<file path="src/rtl/mem_access_unit_if.sv">
// Bus bundle for mem_access_unit: pipeline request/response handshake,
// data-memory port, and the out-of-range fault pulse.
// slave  = the access unit itself; master = pipeline plus memory side.
interface mem_access_unit_if #(
  parameter int TAG_W = 3
);
  logic             req_valid;
  logic             req_ready;
  logic             req_we;
  logic [15:0]      req_addr;
  logic [15:0]      req_wdata;
  logic [TAG_W-1:0] req_tag;
  logic             resp_valid;
  logic [15:0]      resp_data;
  logic [TAG_W-1:0] resp_tag;
  logic [15:0]      mem_addr;
  logic [15:0]      mem_wd;
  logic             mem_we;
  logic [15:0]      mem_rd;
  logic             fault;

  modport slave (
    input  req_valid, req_we, req_addr, req_wdata, req_tag, mem_rd,
    output req_ready, resp_valid, resp_data, resp_tag,
           mem_addr, mem_wd, mem_we, fault
  );

  modport master (
    output req_valid, req_we, req_addr, req_wdata, req_tag, mem_rd,
    input  req_ready, resp_valid, resp_data, resp_tag,
           mem_addr, mem_wd, mem_we, fault
  );
endinterface

</file>
<file path="src/rtl/mem_access_unit.sv">
// mem_access_unit: memory-stage initiator for a 16-bit word-addressed data
// memory with one-cycle synchronous read latency. One request in flight.
// States: IDLE -> ISSUE -> (store) IDLE | (load) WAIT -> RESP.
// Optional feature: define MEM_ACCESS_BOUNDS_CHECK_EN to flag accesses with
// address >= DEPTH (fault pulse in ISSUE, store dropped, load returns 0).
module mem_access_unit #(
  parameter int DEPTH = 256,
  parameter int TAG_W = 3
) (
  input  logic              clk,
  input  logic              rst_n,
  mem_access_unit_if.slave  bus
);

`ifdef MEM_ACCESS_BOUNDS_CHECK_EN
  localparam bit BOUNDS_EN = 1'b1;
`else
  localparam bit BOUNDS_EN = 1'b0;
`endif

  localparam logic [16:0] DEPTH_L = 17'(DEPTH);

  typedef enum logic [1:0] {IDLE, ISSUE, WAIT, RESP} state_t;

  state_t           state_reg, state_next;
  logic [15:0]      addr_reg, wd_reg, resp_data_reg;
  logic             we_reg, is_store_reg, oob_reg;
  logic [TAG_W-1:0] tag_reg, resp_tag_reg;
  logic             ready;
  logic             accept;
  logic             req_oob;

  // Out-of-range detection on the incoming address; constant 0 when disabled.
  assign req_oob = BOUNDS_EN && ({1'b0, bus.req_addr} >= DEPTH_L);
  assign accept  = bus.req_valid && ready;

  // Next-state and ready decode; accepting in RESP chains straight into ISSUE.
  always_comb begin
    state_next = state_reg;
    ready      = 1'b0;
    case (state_reg)
      IDLE: begin
        ready = 1'b1;
        if (bus.req_valid) state_next = ISSUE;
      end
      ISSUE:   state_next = is_store_reg ? IDLE : WAIT;
      WAIT:    state_next = RESP;
      RESP: begin
        ready      = 1'b1;
        state_next = bus.req_valid ? ISSUE : IDLE;
      end
      default: state_next = IDLE;
    endcase
  end

  // State register.
  always_ff @(posedge clk or negedge rst_n) begin
    if (!rst_n) state_reg <= IDLE;
    else        state_reg <= state_next;
  end

  // Request latch, memory port drive, and load data capture at the end of WAIT.
  always_ff @(posedge clk or negedge rst_n) begin
    if (!rst_n) begin
      addr_reg      <= '0;
      wd_reg        <= '0;
      we_reg        <= 1'b0;
      is_store_reg  <= 1'b0;
      oob_reg       <= 1'b0;
      tag_reg       <= '0;
      resp_data_reg <= '0;
      resp_tag_reg  <= '0;
    end else begin
      // ISSUE always lasts exactly one cycle, so the write strobe self-clears.
      we_reg <= 1'b0;
      if (accept) begin
        addr_reg     <= bus.req_addr;
        wd_reg       <= bus.req_wdata;
        we_reg       <= bus.req_we && !req_oob;
        is_store_reg <= bus.req_we;
        oob_reg      <= req_oob;
        tag_reg      <= bus.req_tag;
      end
      if (state_reg == WAIT) begin
        resp_data_reg <= oob_reg ? 16'h0000 : bus.mem_rd;
        resp_tag_reg  <= tag_reg;
      end
    end
  end

  assign bus.req_ready  = ready;
  assign bus.resp_valid = (state_reg == RESP);
  assign bus.resp_data  = resp_data_reg;
  assign bus.resp_tag   = resp_tag_reg;
  assign bus.mem_addr   = addr_reg;
  assign bus.mem_wd     = wd_reg;
  assign bus.mem_we     = we_reg;
  assign bus.fault      = (state_reg == ISSUE) && oob_reg;

endmodule

</file>
<file path="src/flat_wrapper.sv">
// flat-port wrapper written by rule: the top's interface ports become plain ports
module mem_access_unit_flat 
#(
  parameter int DEPTH = 256,
  parameter int TAG_W = 3
)
  (clk, rst_n, bus_req_valid, bus_req_we, bus_req_addr, bus_req_wdata, bus_req_tag, bus_mem_rd, bus_req_ready, bus_resp_valid, bus_resp_data, bus_resp_tag, bus_mem_addr, bus_mem_wd, bus_mem_we, bus_fault);
  mem_access_unit_if #(.TAG_W(TAG_W)) bus_i ();
  input  logic clk;
  input  logic rst_n;
  input wire logic [$bits(bus_i.req_valid)-1:0] bus_req_valid;
  input wire logic [$bits(bus_i.req_we)-1:0] bus_req_we;
  input wire logic [$bits(bus_i.req_addr)-1:0] bus_req_addr;
  input wire logic [$bits(bus_i.req_wdata)-1:0] bus_req_wdata;
  input wire logic [$bits(bus_i.req_tag)-1:0] bus_req_tag;
  input wire logic [$bits(bus_i.mem_rd)-1:0] bus_mem_rd;
  output wire logic [$bits(bus_i.req_ready)-1:0] bus_req_ready;
  output wire logic [$bits(bus_i.resp_valid)-1:0] bus_resp_valid;
  output wire logic [$bits(bus_i.resp_data)-1:0] bus_resp_data;
  output wire logic [$bits(bus_i.resp_tag)-1:0] bus_resp_tag;
  output wire logic [$bits(bus_i.mem_addr)-1:0] bus_mem_addr;
  output wire logic [$bits(bus_i.mem_wd)-1:0] bus_mem_wd;
  output wire logic [$bits(bus_i.mem_we)-1:0] bus_mem_we;
  output wire logic [$bits(bus_i.fault)-1:0] bus_fault;
  assign bus_i.req_valid = bus_req_valid;
  assign bus_i.req_we = bus_req_we;
  assign bus_i.req_addr = bus_req_addr;
  assign bus_i.req_wdata = bus_req_wdata;
  assign bus_i.req_tag = bus_req_tag;
  assign bus_i.mem_rd = bus_mem_rd;
  assign bus_req_ready = bus_i.req_ready;
  assign bus_resp_valid = bus_i.resp_valid;
  assign bus_resp_data = bus_i.resp_data;
  assign bus_resp_tag = bus_i.resp_tag;
  assign bus_mem_addr = bus_i.mem_addr;
  assign bus_mem_wd = bus_i.mem_wd;
  assign bus_mem_we = bus_i.mem_we;
  assign bus_fault = bus_i.fault;
  mem_access_unit #(.DEPTH(DEPTH), .TAG_W(TAG_W)) u_core (.clk(clk), .rst_n(rst_n), .bus(bus_i));
endmodule
</file>
<file path="config.mk">
export PLATFORM = ihp-sg13g2
export DESIGN_NAME = mem_access_unit_flat
export DESIGN_NICKNAME = d
export VERILOG_FILES = /design/src/rtl/mem_access_unit_if.sv /design/src/rtl/mem_access_unit.sv /design/src/flat_wrapper.sv
export SDC_FILE = /design/constraint.sdc
export NUM_CORES = 1
export LEC_CHECK = 0
export ABC_AREA = 1
export CAP_MARGIN = 20
export CORE_UTILIZATION = 51
export DETAILED_ROUTE_END_ITERATION = 7
export DONT_BUFFER_PORTS = 1
export PLACE_DENSITY = 0.72
export SLEW_MARGIN = 30
export SYNTH_ARGS = -nofsm -noshare
export SYNTH_HDL_FRONTEND = slang
export SYNTH_SLANG_ARGS = --single-unit
</file>
<file path="constraint.sdc">
create_clock -name clk -period 0.86 [get_ports clk]
set_clock_uncertainty 0.05 [all_clocks]
set_input_delay 0.086 -clock clk [delete_from_list [all_inputs] [get_ports clk]]
set_output_delay 0.086 -clock clk [all_outputs]
set_load 0.02 [all_outputs]
</file>
==> results of run 1 <==
[layer usage]
layer	part of all wire (%)	wire length, um	vias to the layer above
Metal5	0	0	-
Metal4	1.7	163	0
Metal3	43	4130	20
Metal2	55	5300	805
Metal1	-	-	912
[final cells by class]
class	count	area [um2]
Inverter	4	29.0
Clock buffer	17	392
Fill cell	333	2310
Sequential cell	58	2840
Multi-Input combinational cell	134	1420
Timing Repair Buffer	79	1500
Clock inverter	6	32.7
Tie cell	1	7.26
[cells in the final DEF (no fill, tap or decap), types with 6 or more instances in the layout]
| master | instances |
|---|---|
| nand3_1 | 36 |
| buf_8 | 27 |
| nand2_1 | 31 |
| buf_1 | 6 |
| nand2_2 | 44 |
| inv_1 | 8 |
| dlygate4sd3_1 | 52 |
| mux2_1 | 19 |
| buf_16 | 7 |
| dfrbpq_1 | 56 |
[what timing repair did]
action / CTS / global route
pin swaps: 2 / 4
endpoints found under the hold margin: 112 / 96
endpoints found under the setup margin: 57 / 58
gates resized for setup: 37 / 8
setup buffers: 11 / 1
[kinds of logic (layout without fill, tap and decap cells)]
kind of cell,count (synthesis),in the layout,share of synthesized area [%]
buffers and inverters,19,106,7.22
muxes,19,19,7.58
other,1,1,0.160
DFF,58,58,62.5
AOI/OAI and AO/OA,3,3,0.599
and+or+nand+nor,111,111,21.6
xor gates and xnor gates,1,1,0.319
[stage by stage]
| stage | worst slack, ns | instance area [um2] | hold slack [ns] | cells | setup TNS, ns |
|---|---|---|---|---|---|
| 3_3_place_gp | -0.0294 | 4510 | 0.144 | 217 | -0.616 |
| 5_1_grt | -0.171 | 6230 | -0.215 | 299 | -6.27 |
| 6_report | -0.109 | 6230 | -0.194 | 299 | -2.84 |
| 3_5_place_dp | -0.0914 | 4510 | 0.147 | 217 | -3.09 |
| 2_1_floorplan | 0.0000838 | 4550 | 0.133 | 212 | 0 |
| 4_1_cts | -0.137 | 6190 | -0.190 | 301 | -4.95 |
[worst register-to-register path: cells and delay by family, from the launching register on]
family | cells | stage delay, ns
XOR/XNOR | 1 | 0.10
buffers and inverters | 3 | 0.31
flip-flops | 1 | 0.19
AND/OR/NAND/NOR | 3 | 0.18
[power by group through the flow]
stage / clock (mW) / sequential [mW] / combinational, mW
after floorplan: 0 / 6.59 / 2.23
after global placement: 0 / 6.83 / 2.44
after detailed placement: 0 / 6.83 / 2.53
after CTS: 2.23 / 6.83 / 3.68
after global routing: 2.36 / 6.93 / 4.18
final: 2.20 / 6.81 / 3.87
[worst max-delay path by stage]
stage	start	end	slack, ns
detailed placement	u_core.state_reg[0]$_DFFE_PN0P_	u_core.bus.mem_addr[15]$_DFFE_PN0P_	-0.09
CTS	u_core.state_reg[0]$_DFFE_PN0P_	bus_req_ready	-0.14
floorplan	u_core.state_reg[0]$_DFFE_PN0P_	u_core.bus.mem_addr[0]$_DFFE_PN0P_	0.00008
finish	u_core.state_reg[1]$_DFFE_PN0P_	bus_req_ready	-0.11
global route	u_core.state_reg[1]$_DFFE_PN0P_	bus_req_ready	-0.17
global placement	u_core.state_reg[1]$_DFFE_PN0P_	u_core.bus.mem_wd[13]$_DFFE_PN0P_	-0.03
==> flow_summary.yaml, run 1 <==
grt:
  grt_pass1_vias: 1883
  grt_util_metal3_pct: 12.3
  grt_usage_pct: 8.17
  antenna_found_initial: 0
  grt.metal2_usage_pct: 21.4
  grt_max_degree: 59
  grt.busiest_layer: "Metal2"
  gr-total-overflow: 0
  metal4_usage_pct: 0
  grt_pass1_wl_um: 14200
yosys:
  synthTopCellsByArea: "dfrbpq_1 (62%), mux2_1 (7.6%), nand2_2 (7.4%), nand3_1 (7.2%), nand2_1 (7.0%)"
  syn_inst: 212
  synth_nets: 267
  post-synth-top-count-cell: "dfrbpq_1"
  synth_commonest_cells: "dfrbpq_1 (58), nand2_1 (44), nand3_1 (36)"
  postSynthAreaPerCell_um2: 21.4
  synthFlopType: "dfrbpq_1"
  ys_warn_count: 1
  yosys.area.top_type: "dfrbpq_1"
  yosysTopAreaCellShare_pct: 62.5
  ys_seq_elements: 58
  ys_seq_area_share_pct: 62.5
  yosysUniqueCellTypes: 14
  netlist_area_um2: 4550
worst_hold_path:
  hold_path.class: "in -> async"
worst_setup_path:
  worstPathCellList: "xnor2_1 -> buf_4 -> buf_16"
  worstPathArrival_ns: 0.83
  cp.buffers_inverters: 2
  r2r_setup_slack_ns: -0.09
  cp_slowest_cell: "dfrbpq_2"
  cp.required_ns: 0.72
  critical_path.endpoint_type: "output port"
  slowest_delay_ns: 0.19
  startpoint_type: "register"
  crit_fanout: 8
  reg2reg_from: "u_core.state_reg[1]$_DFFE_PN0P_"
  reg2reg_to: "u_core.bus.mem_wd[0]$_DFFE_PN0P_"
  critical_path_class: "reg -> out"
  crit_family: "buffers and inverters"
  ff2ff_path_depth: 7
  path_depth: 3
sta:
  slew_headroom_pct: 92.4
  final.min_clock_period_ns: 0.969
  max_freq_mhz: 1030
  rsz0062_at_grt: "yes"
  slew_violations: 0
  hold_violations: 96
  min_period_over_period_pct: 113
  fin_ws_ns: -0.109
  hold_slack_ns: -0.194
  setup_viol: 51
  drv_fanout: 1
  tightest_slew_ns: 0.190
detailed_routing:
  first_pass_iters: 4
  vias: 1737
  drtIter0Drc: 97
  wl_um: 9600
  drcViolationCount: 0
  routedWlPerCell_um: 32.1
  drt-vias-per-instance: 5.81
  ant_nets: 0
power:
  ir_drop_uv: 21500
  p_int_mw: 9.31
  p_leak_nw: 213
  p_seq_share_pct: 52.8
  finalPower_mw: 12.9
  combPwrFrac_pct: 30.1
  switching_share_pct: 27.7
  p_per_area_nw_per_um2: 2070
  p_switching_mw: 3.57
  p_clk_share_pct: 17.1
cts:
  clk_latency_ns: 0.33
  h-tree-depth: 4
  cts.sinks: 58
  root_buffer: "buf_4"
  cts_buffer_depth: 2
  clk_pin_slew_ns: 0.03
  ctsHoldBuffers: 52
  cts_buffers: 17
  cts_tree: "done"
floorplanning:
  die_h_um: 129
  die_area_um2: 16700
  core_um2: 8530
  start_util_pct: 53.3
  tap_cells: 0
  io_pins: 110
  row_count: 24
  die_w_um: 129
place:
  gp_congestion: 0.540
  portBuffers: 0
  dp_hpwl_um: 5870
run_status:
  status: "finished, violations left"
  violations: "negative hold slack, max-fanout violations, negative setup slack"
job:
  maxCapViolCount: 0
finish:
  fin_util_pct: 72.9
  syn_to_final_growth_pct: 36.9
  layout.nets: 350
  diodes: 0
  drive_gt1_share_pct: 28.8
Note: power is estimated with default switching activity, not from simulation.
==> inputs of run 2 (changes only) <==
--- a/config.mk
+++ b/config.mk
@@ -5,12 +5,12 @@
 export SDC_FILE = /design/constraint.sdc
 export NUM_CORES = 1
 export LEC_CHECK = 0
-export ABC_AREA = 1
 export CAP_MARGIN = 20
 export CORE_UTILIZATION = 51
+export CTS_CLUSTER_DIAMETER = 50
 export DETAILED_ROUTE_END_ITERATION = 7
 export DONT_BUFFER_PORTS = 1
-export PLACE_DENSITY = 0.72
+export PLACE_DENSITY = 0.73
 export SLEW_MARGIN = 30
 export SYNTH_ARGS = -nofsm -noshare
 export SYNTH_HDL_FRONTEND = slang
==> constraint.sdc (replaced) <==
create_clock -name clk -period 0.86 [get_ports clk]
set_clock_uncertainty 0.05 [all_clocks]
set_input_delay 0.086 -clock clk [delete_from_list [all_inputs] [get_ports clk]]
set_output_delay 0.086 -clock clk [all_outputs]
set_load 0.05 [all_outputs]
==> flow_summary.yaml, run 2 <==
worst_setup_path:
  worstPathCellList: "xnor2_1 -> nand2_2 -> buf_16 -> buf_16 -> mux2_1"
  critical_path_class: "reg -> reg"
  crit_family: "buffers and inverters"
  slowest_delay_ns: 0.19
  reg2reg_from: "u_core.state_reg[0]$_DFFE_PN0P_"
  cp.buffers_inverters: 2
  ff2ff_path_depth: 5
  startpoint_type: "register"
  r2r_setup_slack_ns: -0.13
  reg2reg_to: "u_core.bus.mem_addr[3]$_DFFE_PN0P_"
  worstPathArrival_ns: 1.14
  crit_top_cell: "buf_16"
  crit_fanout: 6
  cp.required_ns: 1.01
  cp_slowest_cell: "dfrbpq_2"
  critical_path.endpoint_type: "register"
place:
  portBuffers: 0
  dp_hpwl_um: 6140
  place_area_um2: 4590
  gp_congestion: 0.588
power:
  switching_share_pct: 31.8
  finalPower_mw: 14.4
  combPwrFrac_pct: 42.5
  p_leak_nw: 173
  p_per_area_nw_per_um2: 2300
  p_switching_mw: 4.58
  p_clk_share_pct: 15.3
  p_seq_share_pct: 42.2
  p_int_mw: 9.82
  ir_drop_uv: 14900
floorplanning:
  core_um2: 7800
  die_h_um: 125
  start_util_pct: 53.0
  die_w_um: 125
  io_pins: 110
  row_count: 23
  die_area_um2: 15600
  tap_cells: 0
detailed_routing:
  wl_um: 9610
  routedWlPerCell_um: 35.2
  vias: 1555
  drtIter0Drc: 101
  first_pass_iters: 4
  metal3_length_um: 3420
  wl_metal4_um: 114
  drcViolationCount: 0
  drt-vias-per-instance: 5.70
  drt-metal2-wl_um: 6070
  ant_nets: 0
cts:
  cts_buffers: 17
  ctsHoldBuffers: 53
  h-tree-depth: 4
  root_buffer: "buf_4"
  cts.sinks: 58
  cts_buffer_depth: 2
  clk_latency_ns: 0.32
  clk_pin_slew_ns: 0.03
  cts_tree: "done"
sta:
  drv_fanout: 1
  min_period_over_period_pct: 116
  hold_violations: 58
  final.min_clock_period_ns: 0.995
  max_freq_mhz: 1010
  rsz0062_at_grt: "yes"
  slew_violations: 0
  setup_viol: 57
  fin_ws_ns: -0.135
  tightest_slew_ns: 0.255
  slew_headroom_pct: 89.8
  hold_slack_ns: -0.193
yosys:
  synth_comb_area_leader: "multiplexers"
  synth-compound-area-share_pct: 0.833
  muxShareOfSynthArea_pct: 23.9
  synthTopCellsByArea: "dfrbpq_1 (69%), mux2_1 (21%), buf_16 (3.3%), mux2_2 (2.9%), a21o_1 (0.61%)"
  ys_warn_count: 1
  synth_nets: 186
  yosysTopAreaCellShare_pct: 68.7
  post-synth-top-count-cell: "dfrbpq_1"
  netlist_area_um2: 4140
  synth_xor_area_share_pct: 0.351
  synth_commonest_cells: "dfrbpq_1 (58), mux2_1 (48), mux2_2 (6)"
  yosys.area.top_type: "dfrbpq_1"
  postSynthAreaPerCell_um2: 31.6
  syn_inst: 131
  synthFlopType: "dfrbpq_1"
  ys_seq_area_share_pct: 68.7
  synth-simple-area-share_pct: 1.54
  ys_seq_elements: 58
  yosysUniqueCellTypes: 17
finish:
  diodes: 0
  drive_gt1_share_pct: 34.8
  fin_util_pct: 80.2
  layout_common_cells: "dfrbpq_1 (55), dlygate4sd3_1 (53), mux2_1 (48)"
  fin_area_um2: 6260
  final_common_cell: "dfrbpq_1"
  fillers: 251
  syn_to_final_growth_pct: 51.2
  layout.nets: 324
worst_hold_path:
  hold_path.class: "in -> async"
grt:
  grt_pass1_wl_um: 13800
  antenna_found_initial: 0
  grt_usage_pct: 8.57
  grt_max_degree: 59
  grt_pass1_vias: 1690
  gr-total-overflow: 0
run_status:
  status: "finished, violations left"
  violations: "negative hold slack, max-fanout violations, negative setup slack"
job:
  maxCapViolCount: 0
-- run 2: cell types whose count changed after synthesis, sizes merged --
cell / before / now
a21o: 0 / 2
a21oi: 3 / 0
and2: 0 / 1
and3: 0 / 1
buf: 15 / 7
inv: 4 / 0
mux2: 19 / 54
nand2: 75 / 2
nand3: 36 / 0
nor2: 0 / 2
nor2b: 0 / 1
o21ai: 0 / 1
-- run 2: worst max-delay path by stage --
stage                                                from                             endpoint  slack [ns]  cells after the start
after floorplan           u_core.state_reg[1]$_DFFE_PN0P_  u_core.bus.mem_addr[10]$_DFFE_PN0P_       -0.36                      5
after global placement    u_core.state_reg[1]$_DFFE_PN0P_      u_core.is_store_reg$_DFFE_PN0P_       -0.09                      4
after detailed placement  u_core.state_reg[1]$_DFFE_PN0P_    u_core.bus.mem_wd[14]$_DFFE_PN0P_       -0.13                      5
after CTS                 u_core.state_reg[1]$_DFFE_PN0P_                        bus_req_ready       -0.10                      2
after global routing      u_core.state_reg[0]$_DFFE_PN0P_   u_core.bus.mem_addr[3]$_DFFE_PN0P_       -0.18                      5
final                     u_core.state_reg[0]$_DFFE_PN0P_   u_core.bus.mem_addr[3]$_DFFE_PN0P_       -0.13                      5
-- run 2: cell type report --
cell class	instances	area (um2)	share of cell area [%]
timing repair buffer	126	1870	29.9
tie	1	7.26	0.116
multi-input combinational	65	1110	17.7
sequential	58	2850	45.5
clock inverter	6	32.7	0.522
clock buffer	17	392	6.26
-- run 2: routing by layer --
metal   up-vias  track usage [%]  share of wire [%]
Metal1      786                -                  -
Metal3       22             10.6                 36
Metal4        0                0                1.2
Metal2      747             25.7                 63
Metal5        -                0                  0
-- run 2: cells by family (layout without fill, tap and decap cells) --
group / count (synthesis) / count (layout)
compound gates: 3 / 3
mux: 54 / 54
other cells: 1 / 1
flops: 58 / 58
simple gates: 7 / 7
xor+xnor: 1 / 1
buf+inv: 7 / 149
-- run 2: per-stage QoR --
step	instances	setup WS, ns	setup TNS [ns]	hold slack, ns
after floorplan	131	-0.361	-12.71	0.133
after CTS	273	-0.101	-3.79	-0.181
after global routing	273	-0.182	-7.32	-0.215
after detailed placement	188	-0.131	-4.50	0.153
final	273	-0.135	-4.73	-0.193
after global placement	188	-0.0855	-2.87	0.145
-- run 2: worst register-to-register path, stage delays in order, from the launching register on --
cell	delay, ns
dfrbpq_2	0.19
xnor2_1	0.13
nand2_2	0.14
buf_16	0.12
buf_16	0.08
mux2_1	0.16
-- run 2: power by group through the flow --
stage | clock network [mW] | logic, mW | registers, mW
4_1_cts | 2.20 | 5.96 | 6.02
6_report | 2.20 | 6.11 | 6.08
3_5_place_dp | 0 | 5.08 | 6.02
3_3_place_gp | 0 | 4.96 | 5.97
5_1_grt | 2.38 | 6.35 | 6.18
2_1_floorplan | 0 | 1.98 | 7.92
-- run 2: timing repair --
action                     CTS  global route
setup endpoints to repair  104            68
hold endpoints to repair   112            58
cloned                       0             0
setup buffers                9             1
resized for setup           61            13
pin swaps                    2             2
==> inputs of run 3 (changes only) <==
--- a/config.mk
+++ b/config.mk
@@ -6,11 +6,10 @@
 export NUM_CORES = 1
 export LEC_CHECK = 0
 export CAP_MARGIN = 20
-export CORE_UTILIZATION = 51
+export CORE_UTILIZATION = 40
 export CTS_CLUSTER_DIAMETER = 50
 export DETAILED_ROUTE_END_ITERATION = 7
 export DONT_BUFFER_PORTS = 1
-export PLACE_DENSITY = 0.73
 export SLEW_MARGIN = 30
 export SYNTH_ARGS = -nofsm -noshare
 export SYNTH_HDL_FRONTEND = slang
==> constraint.sdc (replaced) <==
create_clock -name clk -period 0.94 [get_ports clk]
set_clock_uncertainty 0.05 [all_clocks]
set_input_delay 0.094 -clock clk [delete_from_list [all_inputs] [get_ports clk]]
set_output_delay 0.094 -clock clk [all_outputs]
set_load 0.05 [all_outputs]
==> flow_summary.yaml, run 3 (synthesis results as in run 2) <==
run_status:
  status: "finished, violations left"
  violations: "negative hold slack, max-fanout violations, negative setup slack"
finish:
  layout.nets: 318
  fin_util_pct: 60.4
  final_common_cell: "buf_1"
  diodes: 0
  syn_to_final_growth_pct: 45.4
  drive_gt1_share_pct: 15.2
  fin_area_um2: 6010
  layout_common_cells: "buf_1 (61), dfrbpq_1 (56), dlygate4sd3_1 (53)"
detailed_routing:
  metal3_length_um: 3890
  ant_nets: 0
  wl_um: 9200
  routedWlPerCell_um: 33.3
  first_pass_iters: 4
  drcViolationCount: 0
  drtIter0Drc: 96
  drt-vias-per-instance: 5.58
  vias: 1539
  drt-metal2-wl_um: 5280
  wl_metal4_um: 30
floorplanning:
  io_pins: 110
  start_util_pct: 41.6
  die_area_um2: 18700
  core_um2: 9950
  row_count: 26
  tap_cells: 0
  die_w_um: 137
  die_h_um: 137
cts:
  ctsHoldBuffers: 53
  clk_latency_ns: 0.33
  cts_buffer_depth: 2
  root_buffer: "buf_4"
  cts.sinks: 58
  cts_buffers: 17
  h-tree-depth: 4
  clk_pin_slew_ns: 0.03
  cts_tree: "done"
grt:
  antenna_found_initial: 0
  grt_pass1_wl_um: 13500
  grt_usage_pct: 6.96
  grt_max_degree: 59
  gr-total-overflow: 0
  grt_pass1_vias: 1720
sta:
  slew_headroom_pct: 90.6
  hold_violations: 58
  setup_viol: 15
  final.min_clock_period_ns: 0.967
  fin_ws_ns: -0.0272
  min_period_over_period_pct: 103
  drv_fanout: 1
  max_freq_mhz: 1030
  rsz0062_at_grt: "yes"
  tightest_slew_ns: 0.236
  slew_violations: 0
  hold_slack_ns: -0.182
worst_setup_path:
  critical_path.endpoint_type: "register"
  critical_path_class: "reg -> reg"
  cp_slowest_cell: "dfrbpq_2"
  worstPathCellList: "buf_2 -> nor2b_1 -> buf_2 -> buf_1 -> mux2_1"
  cp.required_ns: 1.10
  worstPathArrival_ns: 1.13
  slowest_delay_ns: 0.19
  ff2ff_path_depth: 5
  crit_top_cell: "buf_2"
  startpoint_type: "register"
  crit_fanout: 5
place:
  portBuffers: 0
  dp_hpwl_um: 6280
  place_area_um2: 4530
  gp_congestion: 0.599
worst_hold_path:
  hold_path.class: "in -> async"
power:
  finalPower_mw: 12.6
  ir_drop_uv: 13900
  p_per_area_nw_per_um2: 2090
  p_leak_nw: 311
job:
  maxCapViolCount: 0
[run 3: cell types whose count changed in the layout (fill, tap and decap cells not counted)]
cell,delta
buf_1,+54
buf_2,-39
buf_4,-8
buf_16,-3
buf_8,-1
dfrbpq_1,+1
dfrbpq_2,-1
nor2b_1,+1
nor2b_2,-1
[run 3: per-stage QoR]
step                      worst slack, ns  TNS, ns  instances
after floorplan                    -0.281    -9.75        131
after global placement           -0.00497  -0.0275        189
after detailed placement          -0.0462   -0.199        189
after CTS                         -0.0376   -0.283        275
after global routing               -0.103    -2.61        276
final                             -0.0272   -0.274        276
[run 3: layer usage]
layer / vias up / share of wire (%) / global-route usage (%)
Metal2: 742 / 57 / 18.7
Metal5: - / 0 / 0
Metal3: 14 / 42 / 10.2
Metal1: 783 / - / -
Metal4: 0 / 0.33 / 0
[run 3: worst paths after layout]
| path | from | end | slack, ns |
|---|---|---|---|
| max | u_core.state_reg[1]$_DFFE_PN0P_ | u_core.bus.resp_data[7]$_DFFE_PN0P_ | -0.03 |
| min | rst_n | u_core.bus.mem_addr[10]$_DFFE_PN0P_ | -0.18 |
| max reg2reg | u_core.state_reg[1]$_DFFE_PN0P_ | u_core.bus.resp_data[7]$_DFFE_PN0P_ | -0.03 |
| min reg2reg | u_core.bus.resp_data[2]$_DFFE_PN0P_ | u_core.bus.resp_data[2]$_DFFE_PN0P_ | 0.26 |
| max in group asynchronous | rst_n | u_core.bus.resp_data[2]$_DFFE_PN0P_ | 0.99 |
| min in group clk | bus_req_valid | u_core.tag_reg[2]$_DFFE_PN0P_ | 0.03 |
[run 3: cell type report]
cell class	instances	area, um2
Sequential cell	58	2840
Clock inverter	6	32.7
Multi-Input combinational cell	65	1100
Tie cell	1	7.26
Timing Repair Buffer	120	1570
Fill cell	456	3940
Clock buffer	26	457
[run 3: where the power goes]
part	total (mW)	internal, mW	switching (mW)
Combinational	4.93	2.03	2.90
Sequential	5.51	5.08	0.439
Clock	2.15	1.41	0.741
Total	12.6	8.51	4.08
[run 3: what timing repair did]
item,CTS,global route
setup buffers,1,1
gates cloned,0,0
endpoints found under the hold margin,112,58
resized for setup,5,7
setup endpoints to repair,22,54
pin swaps,3,1
[run 3: worst max-delay path, delay by kind of cell, from the launching register on]
| kind | cells | cell delay [ns] |
|---|---|---|
| flip-flops | 1 | 0.19 |
| multiplexers | 1 | 0.16 |
| buffers and inverters | 3 | 0.32 |
| AND/OR/NAND/NOR | 1 | 0.14 |
